**src/rtl/apb_req_arbiter.sv**
```systemverilog
// Two-requester round-robin APB arbiter: replays the winning requester's transfer on a
// single registered downstream APB port and aborts slaves that exceed the wait-state budget.
module apb_req_arbiter #(
    parameter int DATA_WIDTH = 32,
    parameter int ADDR_WIDTH = 32,
    parameter int TIMEOUT    = 16
) (
    input  logic                  pclk,
    input  logic                  reset,
    input  logic                  m0_psel,
    input  logic                  m0_penable,
    input  logic [ADDR_WIDTH-1:0] m0_paddr,
    input  logic                  m0_pwrite,
    input  logic [DATA_WIDTH-1:0] m0_pwdata,
    output logic [DATA_WIDTH-1:0] m0_prdata,
    output logic                  m0_pready,
    output logic                  m0_pslverr,
    input  logic                  m1_psel,
    input  logic                  m1_penable,
    input  logic [ADDR_WIDTH-1:0] m1_paddr,
    input  logic                  m1_pwrite,
    input  logic [DATA_WIDTH-1:0] m1_pwdata,
    output logic [DATA_WIDTH-1:0] m1_prdata,
    output logic                  m1_pready,
    output logic                  m1_pslverr,
    output logic                  psel,
    output logic                  penable,
    output logic [ADDR_WIDTH-1:0] paddr,
    output logic                  pwrite,
    output logic [DATA_WIDTH-1:0] pwdata,
    input  logic [DATA_WIDTH-1:0] prdata,
    input  logic                  pready,
    input  logic                  pslverr,
    output logic [1:0]            grant,
    output logic                  timeout_evt
);

    localparam int CW = (TIMEOUT > 0) ? $clog2(TIMEOUT + 1) : 1;
    localparam logic [CW-1:0] CNT_LAST = (TIMEOUT > 0) ? CW'(TIMEOUT - 1) : {CW{1'b0}};
    localparam logic          TO_EN    = (TIMEOUT > 0) ? 1'b1 : 1'b0;

    typedef enum logic [1:0] {
        ST_IDLE   = 2'd0,
        ST_SETUP  = 2'd1,
        ST_ACCESS = 2'd2
    } state_t;

    state_t                state_q, state_d;
    logic                  psel_q, psel_d;
    logic                  penable_q, penable_d;
    logic [ADDR_WIDTH-1:0] paddr_q, paddr_d;
    logic                  pwrite_q, pwrite_d;
    logic [DATA_WIDTH-1:0] pwdata_q, pwdata_d;
    logic [1:0]            grant_q, grant_d;
    logic                  tevt_q, tevt_d;
    logic [CW-1:0]         cnt_q, cnt_d;
    logic                  ptr_q, ptr_d;

    logic [1:0]            req_s;
    logic                  win_s;
    logic                  abort_s;
    logic                  resp_vld_s;
    logic [DATA_WIDTH-1:0] resp_data_s;
    logic                  resp_err_s;

    assign req_s   = {m1_psel, m0_psel};
    assign abort_s = (state_q == ST_ACCESS) && !pready && TO_EN && (cnt_q == CNT_LAST);

    // Winner selection: a lone requester wins outright, a tie goes to the pointer.
    always_comb begin
        win_s = 1'b0;
        case (req_s)
            2'b01:   win_s = 1'b0;
            2'b10:   win_s = 1'b1;
            2'b11:   win_s = ptr_q;
            default: win_s = 1'b0;
        endcase
    end

    // Next-state logic for the transfer sequencer and downstream bus registers.
    always_comb begin
        state_d   = state_q;
        psel_d    = psel_q;
        penable_d = penable_q;
        paddr_d   = paddr_q;
        pwrite_d  = pwrite_q;
        pwdata_d  = pwdata_q;
        grant_d   = grant_q;
        tevt_d    = 1'b0;
        cnt_d     = cnt_q;
        ptr_d     = ptr_q;
        case (state_q)
            ST_IDLE: begin
                if (req_s != 2'b00) begin
                    state_d   = ST_SETUP;
                    psel_d    = 1'b1;
                    penable_d = 1'b0;
                    paddr_d   = win_s ? m1_paddr  : m0_paddr;
                    pwrite_d  = win_s ? m1_pwrite : m0_pwrite;
                    pwdata_d  = win_s ? m1_pwdata : m0_pwdata;
                    grant_d   = win_s ? 2'b10 : 2'b01;
                    ptr_d     = ~win_s;
                end else begin
                    state_d = ST_IDLE;
                end
            end
            ST_SETUP: begin
                penable_d = 1'b1;
                cnt_d     = {CW{1'b0}};
                state_d   = ST_ACCESS;
            end
            ST_ACCESS: begin
                if (pready || abort_s) begin
                    state_d   = ST_IDLE;
                    psel_d    = 1'b0;
                    penable_d = 1'b0;
                    paddr_d   = {ADDR_WIDTH{1'b0}};
                    pwrite_d  = 1'b0;
                    pwdata_d  = {DATA_WIDTH{1'b0}};
                    grant_d   = 2'b00;
                    tevt_d    = !pready;
                end else if (cnt_q != {CW{1'b1}}) begin
                    cnt_d = cnt_q + 1'b1;
                end else begin
                    cnt_d = cnt_q;
                end
            end
            default: state_d = ST_IDLE;
        endcase
    end

    // State and downstream register bank.
    always_ff @(posedge pclk or posedge reset) begin
        if (reset) begin
            state_q   <= ST_IDLE;
            psel_q    <= 1'b0;
            penable_q <= 1'b0;
            paddr_q   <= {ADDR_WIDTH{1'b0}};
            pwrite_q  <= 1'b0;
            pwdata_q  <= {DATA_WIDTH{1'b0}};
            grant_q   <= 2'b00;
            tevt_q    <= 1'b0;
            cnt_q     <= {CW{1'b0}};
            ptr_q     <= 1'b0;
        end else begin
            state_q   <= state_d;
            psel_q    <= psel_d;
            penable_q <= penable_d;
            paddr_q   <= paddr_d;
            pwrite_q  <= pwrite_d;
            pwdata_q  <= pwdata_d;
            grant_q   <= grant_d;
            tevt_q    <= tevt_d;
            cnt_q     <= cnt_d;
            ptr_q     <= ptr_d;
        end
    end

    // Completion is routed straight through so the owner sees pready in the slave's cycle.
    assign resp_vld_s  = (state_q == ST_ACCESS) && (pready || abort_s);
    assign resp_data_s = pready ? prdata : {DATA_WIDTH{1'b0}};
    assign resp_err_s  = pready ? pslverr : 1'b1;

    assign m0_pready  = resp_vld_s && grant_q[0];
    assign m0_pslverr = m0_pready && resp_err_s;
    assign m0_prdata  = m0_pready ? resp_data_s : {DATA_WIDTH{1'b0}};
    assign m1_pready  = resp_vld_s && grant_q[1];
    assign m1_pslverr = m1_pready && resp_err_s;
    assign m1_prdata  = m1_pready ? resp_data_s : {DATA_WIDTH{1'b0}};

    assign psel        = psel_q;
    assign penable     = penable_q;
    assign paddr       = paddr_q;
    assign pwrite      = pwrite_q;
    assign pwdata      = pwdata_q;
    assign grant       = grant_q;
    assign timeout_evt = tevt_q;

    logic unused_s;
    assign unused_s = m0_penable ^ m1_penable;

endmodule

```
**config.mk**
```make
export PLATFORM = asap7
export DESIGN_NAME = apb_req_arbiter
export DESIGN_NICKNAME = d
export VERILOG_FILES = /design/src/rtl/apb_req_arbiter.sv
export SDC_FILE = /design/constraint.sdc
export NUM_CORES = 1
export LEC_CHECK = 0
export BUFFER_PORTS_ARGS = -buffer_cell BUFx3_ASAP7_75t_R
export CAP_MARGIN = 20
export CELL_PAD_IN_SITES_DETAIL_PLACEMENT = 1
export CELL_PAD_IN_SITES_GLOBAL_PLACEMENT = 2
export CORE_MARGIN = 1
export CORE_UTILIZATION = 26
export CORNER = BC
export CTS_CLUSTER_SIZE = 12
export DETAILED_ROUTE_END_ITERATION = 10
export PLACE_DENSITY_LB_ADDON = 0.1
export SLEW_MARGIN = 15
export SYNTH_ARGS = -nofsm -noshare
export SYNTH_HDL_FRONTEND = slang
export SYNTH_SLANG_ARGS = --single-unit
```
**constraint.sdc**
```tcl
# times in ps, capacitances in fF
create_clock -name pclk -period 245 [get_ports pclk]
set_input_delay 24.5 -clock pclk [delete_from_list [all_inputs] [get_ports pclk]]
set_output_delay 24.5 -clock pclk [all_outputs]
set_load 10 [all_outputs]
```
# --- Word-level counts from Yosys, hierarchy flattened ---
# Index checks and enable logic that the tools add are counted.
classes:
  add_sub_neg: 1
  eq_ne: 10
  n_mux: 31
  n_bitwise: 1
  n_reduce_logical: 18
op_table:
  columns: ["cell", "n"]
  rows:
  - ["$mux W32", 8]
  - ["$pmux W32 S2", 2]
  - ["$mux W5", 2]
  - ["$pmux W5 S2", 1]
  - ["$mux W1", 9]
  - ["$reduce_and A3 Y1", 3]
  - ["$logic_and A1 B1 Y1", 7]
  - ["$eq A2 B2 Y1 const B", 3]
  - ["$mux W2", 3]
  - ["$pmux W1 S2", 3]
  - ["$pmux W2 S3", 1]
  - ["$reduce_bool A2 Y1", 3]
  - ["$add A5 B1 Y5 const B", 1]
  - ["$eq A5 B4 Y1 const B", 1]
  - ["$ne A5 B5 Y1 const B", 1]
  - ["$ne A2 B1 Y1 const B", 2]
  - ["$ne A2 B2 Y1 const B", 2]
  - ["$pmux W2 S2", 1]
  - ["$pmux W1 S3", 1]
  - ["$reduce_bool A3 Y1", 1]
  - ["$eq A2 B1 Y1 const B", 1]
  - ["$logic_not A2 Y1", 1]
  - ["$reduce_and A2 Y1", 1]
  - ["$logic_not A1 Y1", 1]
  - ["other kinds (2)", 2]
word_totals:
  ff_bits: 78
  out_inout_bits: 138
  wordCells: 71

# --- Longest topological paths before layout ---
# Gate-level depths: netlist (run 1).
logic_depth:
  word_depth: 7
  depth_mapped: 8
  mapped_depth_nobuf: 5

# --- Worst setup path before layout (run 1) ---
# OpenSTA, ideal clock, no wires.
synth_path:
  path_kind: "register -> register"
  start: "reg state_q[1]"
  end: "reg pwdata_q[10], in the netlist pwdata[10]"
  arrival_time_ps: 200.3
  slack_ps: 29.9
  stages_incl_launch_ff: 9
  path_buffers: 3
  period_less_slack_ps: 215.1
  path_cell_list: "DFFASRHQNx1 INVx2 AND3x1 BUFx3 AO221x2 BUFx6f BUFx6f AO221x1 OA21x2"
synth_between:
  elab_chain_cells: 6
  elab_cells_between_ends: 10
synth_lines:
  columns: ["element", "line_no", "source"]
  rows:
  - ["from (decl)", "48", "state_t state_q, state_d;"]
  - ["from (signal assigned)", "146", "state_q <= state_d;"]
  - ["$eq A2 B2 Y1", "67, 92", null]
  - ["$logic_and A1 B1 Y1 (2 in series)", "67", "assign abort_s = (state_q == ST_ACCESS) && !pready && TO_EN && (cnt_q == CNT_LAST);"]
  - ["$logic_or A1 B1 Y1", "113", "if (pready || abort_s) begin"]
  - ["$ne A2 B1 Y1 (no source line)", null, null]
  - ["$reduce_and A3 Y1 (no source line)", null, null]
  - ["to (signal assigned)", "140", "pwdata_q <= {DATA_WIDTH{1'b0}};"]
  - ["to (signal assigned)", "151", "pwdata_q <= pwdata_d;"]
  - ["to (decl)", "53", "logic [DATA_WIDTH-1:0] pwdata_q, pwdata_d;"]
# Parallel ways exist; a longest one is shown, timed or not.
# A chain may end at the register's enable or synchronous reset.

# --- Final worst setup path (run 1) ---
layout_path:
  start: "reg state_q[1]"
  end: "out m0_prdata[23]"
layout_between:
  elab_chain_cells: 7
layout_lines:
  columns: ["element", "line_no", "source"]
  rows:
  - ["$eq A2 B2 Y1 *", "67, 160", null]
  - ["$logic_and A1 B1 Y1 (2 in series)", "67", null]
  - ["$logic_or A1 B1 Y1", "160", "assign resp_vld_s = (state_q == ST_ACCESS) && (pready || abort_s);"]
  - ["$logic_and A1 B1 Y1 *", "160", null]
  - ["$logic_and A1 B1 Y1 *", "164", "assign m0_pready = resp_vld_s && grant_q[0];"]
  - ["$mux W32 *", "166", "assign m0_prdata = m0_pready ? resp_data_s : {DATA_WIDTH{1'b0}};"]
  - ["to (decl)", "15", "output logic [DATA_WIDTH-1:0] m0_prdata,"]
# Every way passes the cells marked *; elsewhere a longest branch is shown, timed or not.

==> impl_metrics.yaml, run 1 <==
status:
  status: "completed"
timing:
  fin_ws_ps: 6.74
  hold_viol: 0
  timing.fmax_ghz: 4.20
  setup_violations: 0
  fin_crit_ps: 238
  tightest_slew_ps: 128
  fin_crit_sh_pct: 97.3
  fin_skew_ps: 3.01
  drv_slew: 0
  slew_headroom_pct: 60.2
critical_path:
  worstPathRequired_ps: 221
  reg2reg_slack_ps: 9
  path_cells: "INVx2, AND3x1, BUFx5, AND3x1, BUFx3"
  endpoint_kind: "primary output"
  slowest_delay_ps: 49
  worst-endpoint-arrival_ps: 214
  cpMostUsedCell: "AND3x1"
  cp-start-kind: "flop"
  worstSetupPathType: "flop to primary output"
  r2r_cells: 7
  slowest_stage: "DFFASRHQNx1"
  timing.rr.end: "paddr[11]$_DFFE_PP0P_"
  r2r_start: "cnt_q[2]$_DFFE_PP0P_"
  crit_fanout: 34
power:
  power_leakage_nw: 56.0
  powerDensity_nw_per_um2: 38800
  ir_drop_mv: 12.3
layout:
  nets: 1111
  layout_commonest_cell: "BUFx3"
  n_antenna_cell: 0
  synthToLayoutAreaGrowth_pct: 69.8
  final_cell_mix: "BUFx3 (321), BUFx2 (130), INVx1 (79)"
  final_area_um2: 106
  final_layout_size_suffix_gt1_share_pct: 58.8
yosys:
  synth_top_area_cell: "DFFASRHQNx1"
  ys_ff_latch: 78
  syn_inst: 441
  yosysWarnings: 1
  syn-cell-area_um2: 62.7
  synthTopCellsByArea: "DFFASRHQNx1 (47%), AO221x1 (15%), OA21x2 (11%)"
  netlist.area_leader.share_pct: 47.2
  ys_seq_area_share_pct: 47.2
  synth_area_per_cell_um2: 0.142
  ys_types: 25
grt:
  track_usage_pct: 8.58
  grt_overflow_total: 0
  grt_first_pass_wirelength_mm: 3.37
  grt_max_degree: 69
  first_global_vias: 6805
clock_tree:
  htree_levels: 3
  root_buffer: "BUFx4"
  cts_tree: "done"
  clk_latency_ps: 48
  cts_sinks: 78
  cts_made_buffers: 9
  clock_path_buffers: 2
  clk_pin_slew_ps: 20
placed_design:
  portBuffers: 305
  place_ws_ps: 23.0
  hpwl_mm: 1.63
  postPlaceCellArea_um2: 94.2
  place_congestion: 0.567
routing:
  ant_nets: 0
  vias_per_cell: 6.23
  drt-pass1-iter-count: 4
  wire_per_inst_um: 2.11
  wl_mm: 2.24
  vias: 6606
  drt-initial-drc-count: 200
  route.detailed.drc: 0
die:
  die_h_um: 17.5
  coreArea_um2: 238
  die_width_um: 17.5
  initial_core_util_pct: 26.4
  die-area_um2: 307
  ios: 308
  rows: 57
job:
  cap_viol_max_count: 0
min_path:
  holdCritPathClass: "input pin to flop"
  hold_depth: 3
  worstHoldEndpoint: "grant[1]$_DFFE_PP0P_"
  min_from: "m0_psel"
## registers in the layout, summed over array words and instances, names as in the netlist
signal,cells
ptr_q,1
paddr,32
cnt_q,5
state_q,2
pwrite,1
grant,2
pwdata,32
psel,1
timeout_evt,1
penable,1
## kinds of logic after synthesis
group	share of synthesized area (%)
other	0.0698
AOI/OAI and AO/OA	29.8
and+or+nand+nor	11.9
DFF	47.2
buffers and inverters	11.1
## through the flow
stage / hold WS, ps / power, mW / cells / utilization (%) / TNS (ps)
final: 2.65 / 4.13 / 1060 / 44.8 / 0
after CTS: 0.202 / 4.15 / 1054 / 44.5 / 0
after global placement: 40.0 / 3.56 / 909 / 39.7 / 0
after detailed placement: 40.2 / 3.58 / 909 / 39.7 / 0
after floorplan: 38.7 / 2.97 / 518 / - / 0
after global routing: 0.0280 / 4.27 / 1060 / 44.8 / -0.00523
## cells in the mapped netlist, drive strengths merged
| master | number |
|---|---|
| BUF | 44 |
| AO32 | 2 |
| INV | 81 |
| TIEHI | 1 |
| OR3 | 1 |
| OR4 | 1 |
| AND2 | 7 |
| AOI221 | 1 |
| OA211 | 2 |
| AOI21 | 2 |
| AO221 | 67 |
| DFFASRHQN | 78 |
| AO21 | 5 |
| NAND2 | 3 |
| NOR2 | 4 |
| AND3 | 68 |
| AO22 | 1 |
| OR2 | 1 |
| OA22 | 1 |
| OA21 | 70 |
| OAI21 | 1 |
## timing repair
action,CTS,global route
hold endpoints to repair,69,3
hold buffers,127,3
setup buffers,2,3
gates resized for setup,0,6
setup endpoints to repair,62,85
## cell type report
cell class                      instances  area (um2)
Timing Repair Buffer                  456        38.2
Inverter                               81        3.57
Multi-Input combinational cell        237        26.1
Tap cell                              114        3.32
Clock buffer                           10        1.15
Tie cell                               78        3.41
Sequential cell                        78        29.6
Clock inverter                          6        1.02
Fill cell                            1674         131
## critical path: cells and delay by family (launching register included)
family,cells,cell delay [ps]
buffers and inverters,3,60
and+or+nand+nor,2,42
DFF,1,49
## how the worst max path moves through the flow
stage | from | to | cells after the start
after floorplan | state_q[1]$_DFFE_PP0P_ | pwdata[10]$_DFFE_PP0P_ | 8
after global placement | cnt_q[2]$_DFFE_PP0P_ | paddr[16]$_DFFE_PP0P_ | 6
after detailed placement | cnt_q[2]$_DFFE_PP0P_ | pwdata[30]$_DFFE_PP0P_ | 6
after CTS | state_q[1]$_DFFE_PP0P_ | m0_prdata[12] | 5
after global routing | state_q[1]$_DFFE_PP0P_ | m0_prdata[9] | 5
final | state_q[1]$_DFFE_PP0P_ | m0_prdata[23] | 5
## report_power, final
part	leakage (nW)	internal, mW	total (mW)	switching, mW
Sequential	9.19	0.846	0.926	0.0797
Combinational	45.5	1.18	2.87	1.69
Clock	1.38	0.135	0.333	0.198
## layer usage
metal	track usage [%]	vias to the layer above	wire length, um
M3	17.4	462	1060
M6	0	0	0
M5	3.57	0	157
M2	16.4	3478	729
M1	-	2489	-
M7	0	-	0
M4	4.80	177	288
Note: power is estimated with default switching activity, not from simulation.
==> inputs of run 2 (changes only) <==
Settings changed: CELL_PAD_IN_SITES_DETAIL_PLACEMENT 1 to default, CELL_PAD_IN_SITES_GLOBAL_PLACEMENT 2 to default, CORE_UTILIZATION 26 to 45, PLACE_DENSITY from default to 0.82, PLACE_DENSITY_LB_ADDON 0.1 to default.
==> run 2 against run 1 <==
Against the previous run: sequential share of layout area up 1.7 points; clock power shrank 6.9%; via count shrank 2.2%; total power down 5.7%; critical path type unchanged.
==> impl_metrics.yaml, run 2 (synthesis results as in run 1) <==
status:
  status: "completed"
grt:
  grt_overflow_total: 0
  grt_max_degree: 49
  track_usage_pct: 12.0
  first_global_vias: 6009
  grt_first_pass_wirelength_mm: 2.97
min_path:
  holdCritPathClass: "input pin to flop"
routing:
  ant_nets: 0
  drt-initial-drc-count: 221
  vias_per_cell: 6.69
  wl_mm: 1.97
  vias: 6462
  wire_per_inst_um: 2.04
  route.detailed.drc: 0
  drt-pass1-iter-count: 4
timing:
  tightest_slew_ps: 86.1
  rsz0062_at_grt: "false"
  fin_skew_ps: 2.64
  drv_slew: 0
  fin_tns_setup_ps: 0
  slew_headroom_pct: 73.1
  fin_crit_sh_pct: 98.0
  fin_crit_ps: 240
  timing.fmax_ghz: 4.16
  setup_violations: 0
  hold_viol: 0
clock_tree:
  root_buffer: "BUFx4"
  cts_sinks: 78
  cts_made_buffers: 9
  clk_latency_ps: 47
  htree_levels: 3
  clock_path_buffers: 2
  clk_pin_slew_ps: 18
  cts_tree: "done"
job:
  cap_viol_max_count: 0
layout:
  nets: 1046
  synthToLayoutAreaGrowth_pct: 59.9
  final_area_um2: 100
  n_antenna_cell: 0
  final_cell_mix: "BUFx3 (322), INVx1 (79), DFFASRHQNx1 (78), TIEHIx1 (78), OA21x2 (70)"
  layout_commonest_cell: "BUFx3"
  final_layout_size_suffix_gt1_share_pct: 55.7
placed_design:
  postPlaceCellArea_um2: 93.4
  portBuffers: 305
  hpwl_mm: 1.47
  place_congestion: 0.637
die:
  initial_core_util_pct: 45.8
  die_width_um: 13.8
  die_h_um: 13.8
  rows: 43
  ios: 308
  coreArea_um2: 137
  die-area_um2: 190
critical_path:
  worstPathRequired_ps: 221
  worst-endpoint-arrival_ps: 216
  worstSetupPathType: "flop to primary output"
  crit_fanout: 34
  endpoint_kind: "primary output"
  reg2reg_slack_ps: 8
  cp-start-kind: "flop"
power:
  powerDensity_nw_per_um2: 38900
  power_leakage_nw: 52.0
  ir_drop_mv: 16.2
-- run 2: final cells by class --
type	count	area (um2)
Multi-Input combinational cell	237	26.1
Sequential cell	78	29.6
Inverter	81	3.57
Tap cell	86	2.51
Clock inverter	2	0.190
Fill cell	673	36.5
Clock buffer	13	1.47
Tie cell	78	3.41
Timing Repair Buffer	391	33.3
-- run 2: final timing paths --
| path | from | endpoint | depth (start not counted) |
|---|---|---|---|
| worst max-delay path | state_q[1]$_DFFE_PP0P_ | m0_prdata[17] | 5 |
| worst min-delay path | m1_pwdata[28] | pwdata[28]$_DFFE_PP0P_ | 3 |
| worst max register to register | cnt_q[2]$_DFFE_PP0P_ | paddr[30]$_DFFE_PP0P_ | 6 |
| worst min register to register | cnt_q[4]$_DFFE_PP0P_ | cnt_q[4]$_DFFE_PP0P_ | 1 |
| max in group asynchronous | reset | paddr[20]$_DFFE_PP0P_ | 5 |
| min in group asynchronous | reset | paddr[29]$_DFFE_PP0P_ | 4 |
-- run 2: critical path, stage by stage (launching register included) --
cell and delay [ps]:
DFFASRHQNx1 47, INVx2 14, AND3x1 20, BUFx3 31
AND3x1 23, BUFx3 22
-- run 2: power breakdown --
part	switching [mW]	internal, mW
combinational	1.64	1.02
clock	0.160	0.149
sequential	0.0821	0.847
total	1.88	2.01
-- run 2: stage by stage --
step / worst slack [ps] / util (%) / cells / hold slack (ps) / total power [mW]
finish: 4.90 / 73.3 / 966 / 2.03 / 3.90
global placement: 25.8 / 68.3 / 881 / 32.8 / 3.53
global route: 0.655 / 73.3 / 966 / 0.0201 / 4.00
CTS: 2.10 / 71.3 / 930 / 0.0772 / 3.87
detailed placement: 23.1 / 68.3 / 881 / 32.7 / 3.55
floorplan: 29.9 / - / 518 / 38.7 / 2.97
-- run 2: timing repair --
item / CTS / global route
hold buffers: 34 / 33
resized for setup: 0 / 0
endpoints found under the setup margin: 0 / 68
setup buffers: 0 / 3
hold endpoints to repair: 42 / 32
-- run 2: routing by layer --
metal	global-route usage (%)	wire length, um
M2	23.9	598
M3	22.3	889
M7	0	0
M4	7.52	318
M5	5.71	159
M6	0	0
==> inputs of run 3 (changes only) <==
Settings changed: PLACE_DENSITY 0.82 to 0.81.
==> run 3 against run 2 <==
Against the previous run: sequential cell count unchanged; non-clock buffer count grew 11; critical endpoint is now pwdata[28]$_DFFE_PP0P_; worst hold slack improved by 0.35 ps; cell count increased by 1.1%; core utilization rose by 0.62 points; clock skew increased by 0.14 ps; fmax is 0.84% lower; largest power group unchanged; clock-buffer cell count decreased by 2; via count increased by 2.0%; critical path depth rose by 2; sequential power about the same; wire length fell by 0.36%.
==> impl_metrics.yaml, run 3 (synthesis results as in run 1) <==
status:
  status: "completed"
timing:
  fin_crit_sh_pct: 98.8
  tightest_slew_ps: 123
  drv_slew: 0
  timing.fmax_ghz: 4.13
  fin_crit_ps: 242
  slew_headroom_pct: 61.5
  fin_skew_ps: 2.78
  hold_viol: 0
  setup_violations: 0
  hold_ws_ps: 2.38
power:
  totalPowerFinal_mw: 3.92
  swShare_pct: 48.4
  powerDensity_nw_per_um2: 38800
  intPower_mw: 2.02
  seqPwrFrac_pct: 23.7
  power_leakage_nw: 52.6
  ir_drop_mv: 15.4
  combPwrFrac_pct: 68.1
  p_sw_mw: 1.90
  clkPwrFrac_pct: 8.2
critical_path:
  endpoint_kind: "flop"
  crit_fanout: 34
  worstPathRequired_ps: 289
  r2r_cells: 7
  path_buf_inv: 2
  cp-start-kind: "flop"
  reg2reg_slack_ps: 3
  r2r_start: "cnt_q[2]$_DFFE_PP0P_"
  slowest_stage: "DFFASRHQNx1"
  worst-endpoint-arrival_ps: 286
  path_delay_family: "compound AO/OA/AOI/OAI gates"
  worstSetupPathType: "flop to flop"
  path_cells: "OR4x1, OR2x2, AO221x2, BUFx3, AO221x1, BUFx2, OA21x2"
  slowest_delay_ps: 53
  timing.rr.end: "pwdata[28]$_DFFE_PP0P_"
routing:
  drt-m2-wl_um: 604
  vias: 6589
  drt-pass1-iter-count: 4
  drt-initial-drc-count: 267
  route.detailed.drc: 0
  wl_mm: 1.96
  ant_nets: 0
  wire_per_inst_um: 2.01
  wl_m3_um: 892
  wl_m4_um: 316
  vias_per_cell: 6.74
layout:
  synthToLayoutAreaGrowth_pct: 61.3
  final_cell_mix: "BUFx3 (320), INVx1 (79), BUFx2 (79)"
  final_area_um2: 101
  final_layout_size_suffix_gt1_share_pct: 56.2
  nets: 1057
  n_antenna_cell: 0
  layout_commonest_cell: "BUFx3"
job:
  cap_viol_max_count: 0
die:
  die_h_um: 13.8
  coreArea_um2: 137
  die-area_um2: 190
  die_width_um: 13.8
  initial_core_util_pct: 45.8
  rows: 43
  ios: 308
placed_design:
  hpwl_mm: 1.43
  portBuffers: 305
  place_congestion: 0.614
  postPlaceCellArea_um2: 93.2
min_path:
  holdCritPathClass: "input pin to flop"
  hold_depth: 3
  min_from: "m1_pwdata[19]"
  worstHoldEndpoint: "pwdata[19]$_DFFE_PP0P_"
clock_tree:
  clk_pin_slew_ps: 18
  clk_latency_ps: 47
  htree_levels: 3
  cts_made_buffers: 9
  cts_tree: "done"
  root_buffer: "BUFx4"
  clock_path_buffers: 2
  cts_sinks: 78
grt:
  grt_overflow_total: 0
  grt_first_pass_wirelength_mm: 2.86
  grt_max_degree: 79
  first_global_vias: 5849
  track_usage_pct: 11.5
==> run 3: cell types whose count changed in the layout (fill, tap and decap cells not counted) <==
cell    delta
BUFx8      -1
BUFx6f     -1
BUFx2     +10
INVx3      +2
BUFx3      -2
BUFx4f     +2
BUFx12     +1
==> run 3: per-layer routing <==
layer / GRT usage [%] / vias up / part of all wire [%]
M3: 20.8 / 651 / 46
M1: - / 2380 / -
M7: 0 / - / 0
M4: 7.46 / 184 / 16
M2: 23.8 / 3374 / 31
M6: 0 / 0 / 0
M5: 5.32 / 0 / 7.5
==> run 3: stage by stage <==
stage	std cells	worst slack (ps)	setup TNS [ps]	utilization [%]
after floorplan	518	29.9	0	-
after CTS	925	2.56	0	71.1
after detailed placement	880	26.8	0	68.2
after global placement	880	28.8	0	68.2
after global routing	977	-1.06	-1.06	73.9
final	977	2.87	0	73.9
==> run 3: final cells by class <==
type                       count  area, um2
fill                         644       35.6
timing repair buffer         402       34.1
sequential                    78       29.6
multi-input combinational    237       26.1
inverter                      81       3.57
tie                           78       3.41
tap                           86       2.51
clock buffer                  11       1.39
clock inverter                 4      0.335
==> run 3: worst max-delay path by stage <==
stage	endpoint	depth (start not counted)	start
global route	pwdata[28]$_DFFE_PP0P_	7	cnt_q[2]$_DFFE_PP0P_
CTS	m0_prdata[17]	4	state_q[0]$_DFFE_PP0P_
floorplan	pwdata[10]$_DFFE_PP0P_	8	state_q[1]$_DFFE_PP0P_
detailed placement	paddr[23]$_DFFE_PP0P_	6	cnt_q[2]$_DFFE_PP0P_
finish	pwdata[28]$_DFFE_PP0P_	7	cnt_q[2]$_DFFE_PP0P_
global placement	paddr[2]$_DFFE_PP0P_	6	cnt_q[2]$_DFFE_PP0P_
==> run 3: repair_timing <==
action	CTS	global route
setup endpoints to repair	0	56
hold endpoints to repair	30	46
gates resized for setup	0	2
hold buffers	30	49
setup buffers	0	3
==> run 3: power by group through the flow <==
stage | Clock (mW) | Sequential, mW | Combinational [mW]
6_report | 0.321 | 0.928 | 2.67
4_1_cts | 0.325 | 0.931 | 2.62
5_1_grt | 0.338 | 0.939 | 2.74
3_5_place_dp | 0 | 0.946 | 2.60
2_1_floorplan | 0 | 0.940 | 2.03
3_3_place_gp | 0 | 0.943 | 2.58
==> run 3: worst reg2reg max path, stage delays in order (launching register included) <==
cell	delay (ps)
DFFASRHQNx1	53
OR4x1	36
OR2x2	23
AO221x2	27
BUFx3	24
AO221x1	50
BUFx2	14
OA21x2	12
